--- src/rtl/fifo_pkg.sv ---
// Shared FIFO helpers: Gray/binary pointer conversion and depth derivation.
// The conversions run on a 32-bit zero-extended value; callers truncate to pointer width.
package fifo_pkg;

  localparam int DEF_ADDR_WIDTH = 3;
  localparam int DEPTH          = 1 << DEF_ADDR_WIDTH;

  function automatic int fifo_depth(input int aw);
    return 1 << aw;
  endfunction

  function automatic logic [31:0] bin2gray(input logic [31:0] b);
    return b ^ (b >> 1);
  endfunction

  // Prefix XOR from the MSB down, done with doubling shifts.
  function automatic logic [31:0] gray2bin(input logic [31:0] g);
    logic [31:0] b;
    b = g;
    for (int s = 1; s < 32; s = s * 2) begin
      b = b ^ (b >> s);
    end
    return b;
  endfunction

endpackage

--- src/rtl/fifo_gray2bin.sv ---
// Combinational Gray-to-binary conversion of a synchronised pointer.
// Shared by the write- and read-side controllers.
module fifo_gray2bin
  import fifo_pkg::*;
#(
  parameter int W = 4
) (
  input  logic [W-1:0] gray,
  output logic [W-1:0] bin
);

  assign bin = W'(gray2bin(32'(gray)));

endmodule

--- src/rtl/fifo_wr_arbiter.sv ---
// FIFO write-side controller: round-robin sharing of the RAM write port,
// binary/Gray write pointer ownership, and registered full/almost-full flags.
module fifo_wr_arbiter
  import fifo_pkg::*;
#(
  parameter int DATAWIDTH  = 8,
  parameter int ADDR_WIDTH = 3,
  parameter int NREQ       = 4,
  parameter int AFULL_TH   = 6
) (
  input  logic                      wclk,
  input  logic                      wrst_n,
  input  logic [NREQ-1:0]           req,
  input  logic [NREQ*DATAWIDTH-1:0] req_data,
  input  logic [ADDR_WIDTH:0]       wq2_rptr,
  output logic [NREQ-1:0]           grant,
  output logic                      wclken,
  output logic [ADDR_WIDTH-1:0]     waddr,
  output logic [DATAWIDTH-1:0]      wdata,
  output logic [ADDR_WIDTH:0]       wptr,
  output logic                      wfull,
  output logic                      walmost_full
);

  localparam int PW = ADDR_WIDTH + 1;
  localparam int LW = $clog2(NREQ);
  localparam logic [LW-1:0] LAST_RST  = LW'(NREQ - 1);
  // Full means the write Gray pointer equals the read one with its top two bits inverted.
  localparam logic [PW-1:0] FULL_MASK = PW'(3) << (ADDR_WIDTH - 1);

  logic [PW-1:0] wbin;
  logic [PW-1:0] wbin_next;
  logic [PW-1:0] wgray_next;
  logic [PW-1:0] rbin;
  logic [PW-1:0] occ;
  logic [LW-1:0] last;
  logic [LW-1:0] win;
  logic [LW-1:0] idx;
  logic          found;

  fifo_gray2bin #(.W(PW)) u_rptr_g2b (
    .gray (wq2_rptr),
    .bin  (rbin)
  );

  always_comb begin
    found = 1'b0;
    win   = last;
    idx   = last;
    for (int k = 1; k <= NREQ; k++) begin
      idx = LW'((int'(last) + k) % NREQ);
      if (!found && req[idx]) begin
        found = 1'b1;
        win   = idx;
      end
    end
    if (!wrst_n || wfull) begin
      found = 1'b0;
    end
  end

  always_comb begin
    grant = '0;
    wdata = '0;
    if (found) begin
      grant[win] = 1'b1;
      wdata      = req_data[win*DATAWIDTH +: DATAWIDTH];
    end
  end

  assign wclken     = |grant;
  assign waddr      = wbin[ADDR_WIDTH-1:0];
  assign wbin_next  = wbin + PW'(wclken);
  assign wgray_next = PW'(bin2gray(32'(wbin_next)));
  assign occ        = wbin_next - rbin;

  // Flags compare against the lagging synchronised read pointer, so they release late, never early.
  always_ff @(posedge wclk or negedge wrst_n) begin
    if (!wrst_n) begin
      wbin         <= '0;
      wptr         <= '0;
      wfull        <= 1'b0;
      walmost_full <= 1'b0;
      last         <= LAST_RST;
    end else begin
      wbin         <= wbin_next;
      wptr         <= wgray_next;
      wfull        <= (wgray_next == (wq2_rptr ^ FULL_MASK));
      walmost_full <= (int'(occ) >= AFULL_TH);
      if (wclken) begin
        last <= win;
      end
    end
  end

endmodule

--- config.mk ---
export PLATFORM = ihp-sg13g2
export DESIGN_NAME = fifo_wr_arbiter
export DESIGN_NICKNAME = d
export VERILOG_FILES = /design/src/rtl/fifo_pkg.sv /design/src/rtl/fifo_gray2bin.sv /design/src/rtl/fifo_wr_arbiter.sv
export SDC_FILE = /design/constraint.sdc
export NUM_CORES = 1
export LEC_CHECK = 0
export ABC_AREA = 0
export BUFFER_PORTS_ARGS = -buffer_cell sg13g2_buf_2
export CAP_MARGIN = 20
export CORE_UTILIZATION = 53
export CTS_CLUSTER_DIAMETER = 200
export DETAILED_ROUTE_END_ITERATION = 10
export PLACE_DENSITY = 0.95
export SLEW_MARGIN = 10
export SYNTH_ARGS = -nofsm -noshare
export SYNTH_HDL_FRONTEND = slang
export SYNTH_SLANG_ARGS = --single-unit
--- constraint.sdc ---
create_clock -name wclk -period 3.55 [get_ports wclk]
set_clock_uncertainty 0.15 [all_clocks]
set_input_delay 0 -clock wclk [delete_from_list [all_inputs] [get_ports wclk]]
set_output_delay 0 -clock wclk [all_outputs]
set_load 0.01 [all_outputs]
==> results.sh, run 1 <==
export IMPL_rsz0062_at_grt="no"
export IMPL_synth_comb_area_leader="simple AND/OR/NAND/NOR gates"
export IMPL_areaGrowthSynthToFinish_pct=26.8
export IMPL_grt_use_metal2_pct=23.6
export IMPL_setup_viol=0
export IMPL_diodes=0
export IMPL_ys_ff_latch=11
export IMPL_end_kind="output port"
export IMPL_tightest_slew_ps=999
export IMPL_crit_end="grant[0]"
export IMPL_drtIter0Drc=186
export IMPL_drive_gt1_share_pct=34.0
export IMPL_ys_warnings_count=1
export IMPL_die_h_um=98.2
export IMPL_r2r_end="last[0]"
export IMPL_ys_seq_area_share_pct=25.5
export IMPL_r2r_slack_ps=1600
export IMPL_placed_cells=200
export IMPL_grt_pass1_wl_um=8270
export IMPL_powerDensity_nw_per_um2=332
export IMPL_p_leak_nw=89.9
export IMPL_gp_congestion=0.621
export IMPL_die_w_um=98.2
export IMPL_clk_latency_ps=170
export IMPL_clkSinkCount=11
export IMPL_maxCapViolCount=0
export IMPL_gr_usage_metal3_pct=9.28
export IMPL_fp_dieArea_sq_um=9640
export IMPL_r2r_start="last[1]"
export IMPL_drv_slew=0
export IMPL_syn_area_sq_um=2120
export IMPL_ys_types=34
export IMPL_antenna_found_initial=0
export IMPL_grt_max_degree=9
export IMPL_synth_xor_area_share_pct=11.0
export IMPL_cts_repair_resized=0
export IMPL_hold_viol=0
export IMPL_grt_remaining_overflow=0
export IMPL_period_needed_ps=2160
export IMPL_drcViolationCount=0
export IMPL_ff2ff_path_depth=5
export IMPL_clk_path_buf_depth=2
export IMPL_grt_pass1_vias=1224
export IMPL_drv_fanout=0
export IMPL_clk_pin_slew_ps=60
export IMPL_final_nets=249
export IMPL_use_metal4_pct=0.934
export IMPL_tap_cell_count=0
export IMPL_worst_setup_path_type="reg -> out"
export IMPL_synth_simple_area_share_pct=25.5
export IMPL_tns_ps=0
export IMPL_critPathArrivalTime_ps=2010
export IMPL_postSynthCellCount=139
export IMPL_viasPerCell=6.49
export IMPL_routed_wl_um=5580
export IMPL_relSlewSlack_pct=60.2
export IMPL_firstDrtPassIters=4
export IMPL_fin_cells=206
export IMPL_cp_start_kind="register"
export IMPL_synth_avg_cell_area_sq_um=15.2
export IMPL_cp_max_fo=8
export IMPL_htreeDepth=1
export IMPL_dr_total_vias=1336
export IMPL_ys_flop_type="dfrbpq_1"
export IMPL_max_vdd_ir_drop_v=0.00283
export IMPL_grt_util_all_layers_pct=7.94
export IMPL_detail_route_antenna_nets=0
export IMPL_fin_crit_sh_pct=60.9
export IMPL_cts_tree="built"
export IMPL_io_buffers=63
export IMPL_syn_num_nets=181
export IMPL_worstHoldStart="wq2_rptr[3]"
export IMPL_nFillCells=174
export IMPL_worstPathRequired_ps=3400
export IMPL_critPathLaunch="last[1]"
export IMPL_synth_compound_area_share_pct=12.3
export IMPL_grt_busiest_layer="Metal2"
export IMPL_start_util_pct=55.6
export IMPL_status="complete, no violations"
export IMPL_fp_row_count=16
export IMPL_io_pins=64
export IMPL_core_sq_um=3800
export IMPL_final_util_pct=70.6
export IMPL_fmax_mhz=463
export IMPL_synthMuxAreaShare_pct=17.8
export IMPL_cts_buffers=3
export IMPL_cts_root_buf="buf_2"
export IMPL_dpl_hpwl_um=4790
export IMPL_wire_per_inst_um=27.1
export IMPL_hold_class="in -> reg"
[sequential cells by signal, indices dropped and copies added, names as in the netlist]
name,flops
wbin,4
wptr,3
last,2
walmost_full,1
wfull,1
[critical path, stage by stage (launching register included)]
cell and delay (ps):
dfrbpq_1 260, mux2_1 190, a221oi_1 780, buf_1 270, nand2_1 110, nor3_1 110, buf_2 110
[report_power, final]
group / internal [mW] / total [mW] / switching (mW)
registers: 0.256 / 0.299 / 0.0420
logic: 0.289 / 0.549 / 0.260
clock network: 0.0177 / 0.0430 / 0.0252
[final cells by class]
class                      instances  area (sq um)  share of cell area, %
multi-input combinational        111          1410                   52.5
timing repair buffer              73           662                   24.7
sequential                        11           539                   20.1
inverter                           7          39.9                   1.49
clock buffer                       3          27.2                   1.01
clock inverter                     1          5.44                  0.203
[how the worst min path moves through the flow]
stage	to	slack (ps)	cells past startpoint
detailed placement	wptr[2]	80	1
global route	wfull	100	4
floorplan	last[0]	-50	0
global placement	wptr[2]	80	1
finish	wfull	80	5
CTS	wfull	60	4
[what timing repair did]
action                     4_1_cts  5_1_grt
hold buffers                     2        0
hold endpoints to repair         6        0
setup endpoints to repair        0        0
setup buffers                    0        0
[cell usage in the layout (no fill, tap or decap), types with 3 or more instances in the layout]
cell,instances
inv_1,7
nand3_1,4
buf_2,66
a22oi_1,3
a21oi_1,7
buf_1,8
mux2_1,4
o21ai_1,9
nor2_1,13
nor3_1,4
nand2_1,4
nand4_1,5
xor2_1,4
and2_1,13
xnor2_1,12
mux4_1,8
a221oi_1,4
dfrbpq_1,11
[Yosys cell counts, types with 5 or more instances]
library cell,n,area (sq um)
and2_1,13,118
nand4_1,5,54.4
a21oi_1,7,63.5
nor2_1,13,94.3
inv_1,6,32.7
mux4_1,8,305
buf_4,5,72.6
o21ai_1,9,81.6
dfrbpq_1,11,539
xnor2_1,12,174
[stage by stage]
| stage | power [mW] | setup WS, ps | hold slack (ps) | cell area (sq um) |
|---|---|---|---|---|
| 3_5_place_dp | 0.845 | 1570 | 77.9 | 2620 |
| 5_1_grt | 0.948 | 1230 | 99.6 | 2680 |
| 2_1_floorplan | 0.691 | 2130 | -53.0 | 2120 |
| 3_3_place_gp | 0.810 | 1690 | 78.6 | 2620 |
| 4_1_cts | 0.889 | 1370 | 61.5 | 2680 |
| 6_report | 0.890 | 1390 | 80.0 | 2680 |
[metal layers]
layer | routed length (um) | vias up | share of wire, %
Metal2 | 3150 | 602 | 56
Metal1 | - | 650 | -
Metal4 | 480 | 0 | 8.6
Metal3 | 1950 | 84 | 35
Metal5 | 0 | - | 0
[logic make-up (layout without fill, tap and decap cells)]
kind of cell / after synthesis / in the layout
buffers and inverters: 17 / 84
flip-flops: 11 / 11
multiplexers: 12 / 12
XOR/XNOR: 16 / 16
AND/OR/NAND/NOR: 58 / 58
AO/OA/AOI/OAI: 25 / 25
No activity file was read; power rests on OpenSTA's default activity.
==> inputs of run 2 (changes only) <==
ABC_AREA = 1   (was 0)
CORE_UTILIZATION = 43   (was 53)
PLACE_DENSITY = 0.87   (was 0.95)
clock period = 1.9 ns   (was 3.55 ns; I/O delays follow)
==> run 2 against run 1 <==
Against the previous run:
- worst setup slack got worse by 1300 ps
- final cell count up 11%
- sequential share of layout area up 0.44 points
- wire length decreased by 12%
- critical path depth increased by 7
- largest cell class unchanged
- via count shrank 7.6%
- core utilization down 8.7 points
- hold slack better by 30 ps
==> results.sh, run 2 <==
export IMPL_r2r_end="wfull"
export IMPL_die_h_um=102
export IMPL_clk_pin_slew_ps=70
export IMPL_cts_tree="built"
export IMPL_drive_gt1_share_pct=46.9
export IMPL_io_buffers=63
export IMPL_wl_metal3_um=2390
export IMPL_setup_slack_ps=132
export IMPL_ys_types=26
export IMPL_ys_ff_latch=11
export IMPL_worst_setup_path_type="reg -> out"
export IMPL_top_register="wbin"
export IMPL_multiInputGateArea_sq_um=1230
export IMPL_cts_root_buf="buf_2"
export IMPL_dpl_hpwl_um=4140
export IMPL_clkSinkCount=11
export IMPL_postSynthCellCount=151
export IMPL_synth_avg_cell_area_sq_um=12.7
export IMPL_dr_total_vias=1235
export IMPL_grt_max_degree=9
export IMPL_drt_metal2_wl_um=2440
export IMPL_fp_row_count=17
export IMPL_routed_wl_um=4920
export IMPL_maxCapViolCount=0
export IMPL_core_sq_um=4260
export IMPL_areaGrowthSynthToFinish_pct=37.6
export IMPL_crit_end="wdata[3]"
export IMPL_start_util_pct=45.0
export IMPL_end_kind="output port"
export IMPL_firstDrtPassIters=4
export IMPL_yosysTopAreaCell="dfrbpq_1"
export IMPL_r2r_start="last[0]"
export IMPL_final_nets=271
export IMPL_synth_commonest_cells="inv_1 (17), a22oi_1 (16), nand2_1 (16)"
export IMPL_layout_commonest_cell="buf_2"
export IMPL_clk_path_buf_depth=2
export IMPL_grt_util_all_layers_pct=6.39
export IMPL_setup_viol=0
export IMPL_grt_pass1_vias=1180
export IMPL_top_layer_used="Metal5"
export IMPL_ys_seq_area_share_pct=28.2
export IMPL_yosysMostFrequentCell="inv_1"
export IMPL_fmax_mhz=566
export IMPL_nFillCells=224
export IMPL_htreeDepth=1
export IMPL_status="complete, no violations"
export IMPL_gp_congestion=0.603
export IMPL_fp_dieArea_sq_um=10300
export IMPL_diodes=0
export IMPL_tap_cell_count=0
export IMPL_hold_viol=0
export IMPL_ys_flop_type="dfrbpq_1"
export IMPL_antenna_found_initial=0
export IMPL_routed_wl_metal4_um=98
export IMPL_worstHoldStart="req_data[9]"
export IMPL_synth_top_cell_area_share_pct=28.2
export IMPL_synth_area_top_cells="dfrbpq_1 (28%), a22oi_1 (9.1%), nand2_2 (8.5%), xnor2_1 (6.8%), nor2_2 (6.3%)"
export IMPL_largest_register_ffs=4
export IMPL_io_pins=64
export IMPL_drcViolationCount=0
export IMPL_grt_pass1_wl_um=7620
export IMPL_pre_cts_slack_ps=168
export IMPL_fin_crit_sh_pct=93.1
export IMPL_seqCellArea_sq_um=541
export IMPL_cp_max_fo=8
export IMPL_drtIter0Drc=81
export IMPL_ys_warnings_count=1
export IMPL_cp_start_kind="register"
export IMPL_syn_num_nets=193
export IMPL_drv_slew=0
export IMPL_tightest_slew_ps=219
export IMPL_reg_top3="wbin (4), wptr (3), last (2)"
export IMPL_syn_area_sq_um=1910
export IMPL_relSlewSlack_pct=91.3
export IMPL_rsz0062_at_grt="yes"
export IMPL_die_w_um=102
export IMPL_grt_remaining_overflow=0
export IMPL_drv_fanout=0
export IMPL_hold_class="in -> out"
export IMPL_final_util_pct=61.9
export IMPL_r2r_slack_ps=140
export IMPL_ff2ff_path_depth=14
export IMPL_period_needed_ps=1770
export IMPL_critPathLaunch="last[0]"
export IMPL_viasPerCell=5.42
export IMPL_detail_route_antenna_nets=0
export IMPL_cts_buffers=3
export IMPL_mostFrequentLayoutCells="buf_2 (66), inv_1 (17), nand2_2 (17)"
export IMPL_clk_latency_ps=160
export IMPL_wire_per_inst_um=21.6
export IMPL_worstPathRequired_ps=1750
export IMPL_critPathArrivalTime_ps=1620
==> run 2: cell types whose count changed after synthesis, sizes merged, moves of 4 or more <==
cell / delta
o21ai: -6
inv: +12
nand2: +26
and2: -12
buf: -8
nor2: +8
mux4: -8
a22oi: +13
mux2: -4
a21oi: +10
a221oi: -4
==> run 2: critical path: stages, from the launching register on <==
cell and delay [ps]:
dfrbpq_2 250, buf_1 90, nor2_2 60, nand2b_1 90
nand2_2 60, o21ai_1 100, nor2_1 50, and2_1 80
a21oi_2 110, inv_2 70, nor2_2 170, a22oi_1 100
a21oi_1 90, buf_2 110
==> run 2: cell families (layout without fill, tap and decap cells) <==
| kind of cell | count (synthesis) | after routing | synth area share (%) |
|---|---|---|---|
| simple gates | 73 | 73 | 36.0 |
| flops | 11 | 11 | 28.2 |
| compound gates | 36 | 36 | 19.7 |
| xor+xnor | 10 | 10 | 7.59 |
| buf+inv | 21 | 98 | 8.53 |
==> run 2: stage by stage <==
| step | cell area, sq um | setup TNS [ps] | std cells | hold WS [ps] |
|---|---|---|---|---|
| 3_5_place_dp | 2450 | 0 | 215 | 61.2 |
| 4_1_cts | 2570 | 0 | 224 | 110 |
| 6_report | 2630 | 0 | 228 | 110 |
| 5_1_grt | 2630 | -73.5 | 228 | 129 |
| 3_3_place_gp | 2450 | 0 | 215 | 61.1 |
| 2_1_floorplan | 1910 | 0 | 151 | -53.0 |
==> run 2: how the worst min path moves through the flow <==
stage               endpoint  slack (ps)  cells past startpoint
finish              wdata[1]         110                      4
global route        wdata[0]         130                      4
CTS                 wdata[1]         110                      4
detailed placement   wbin[0]          60                      1
global placement     wbin[1]          60                      1
floorplan            last[0]         -50                      0
==> run 2: cell type report <==
type | count | area share, %
Multi-Input combinational cell | 119 | 46.6
Clock inverter | 1 | 0.207
Clock buffer | 3 | 1.03
Sequential cell | 11 | 20.5
Inverter | 19 | 4.27
Timing Repair Buffer | 75 | 27.3
==> run 2: repair_timing <==
action / CTS / global route
setup buffers: 0 / 5
pin swaps: 0 / 11
hold endpoints to repair: 4 / 0
hold buffers: 5 / 0
resized for setup: 1 / 7
setup endpoints to repair: 2 / 8
==> run 2: per-layer routing <==
metal   GRT usage [%]  up-vias
Metal3           10.3       25
Metal5              0        -
Metal4              0        2
Metal2           16.0      538
Metal1              -      670
Power of run 2 is left out: the tool's default activity adds up to more than one toggle a clock period on the data nets, which glitch-free logic cannot reach.
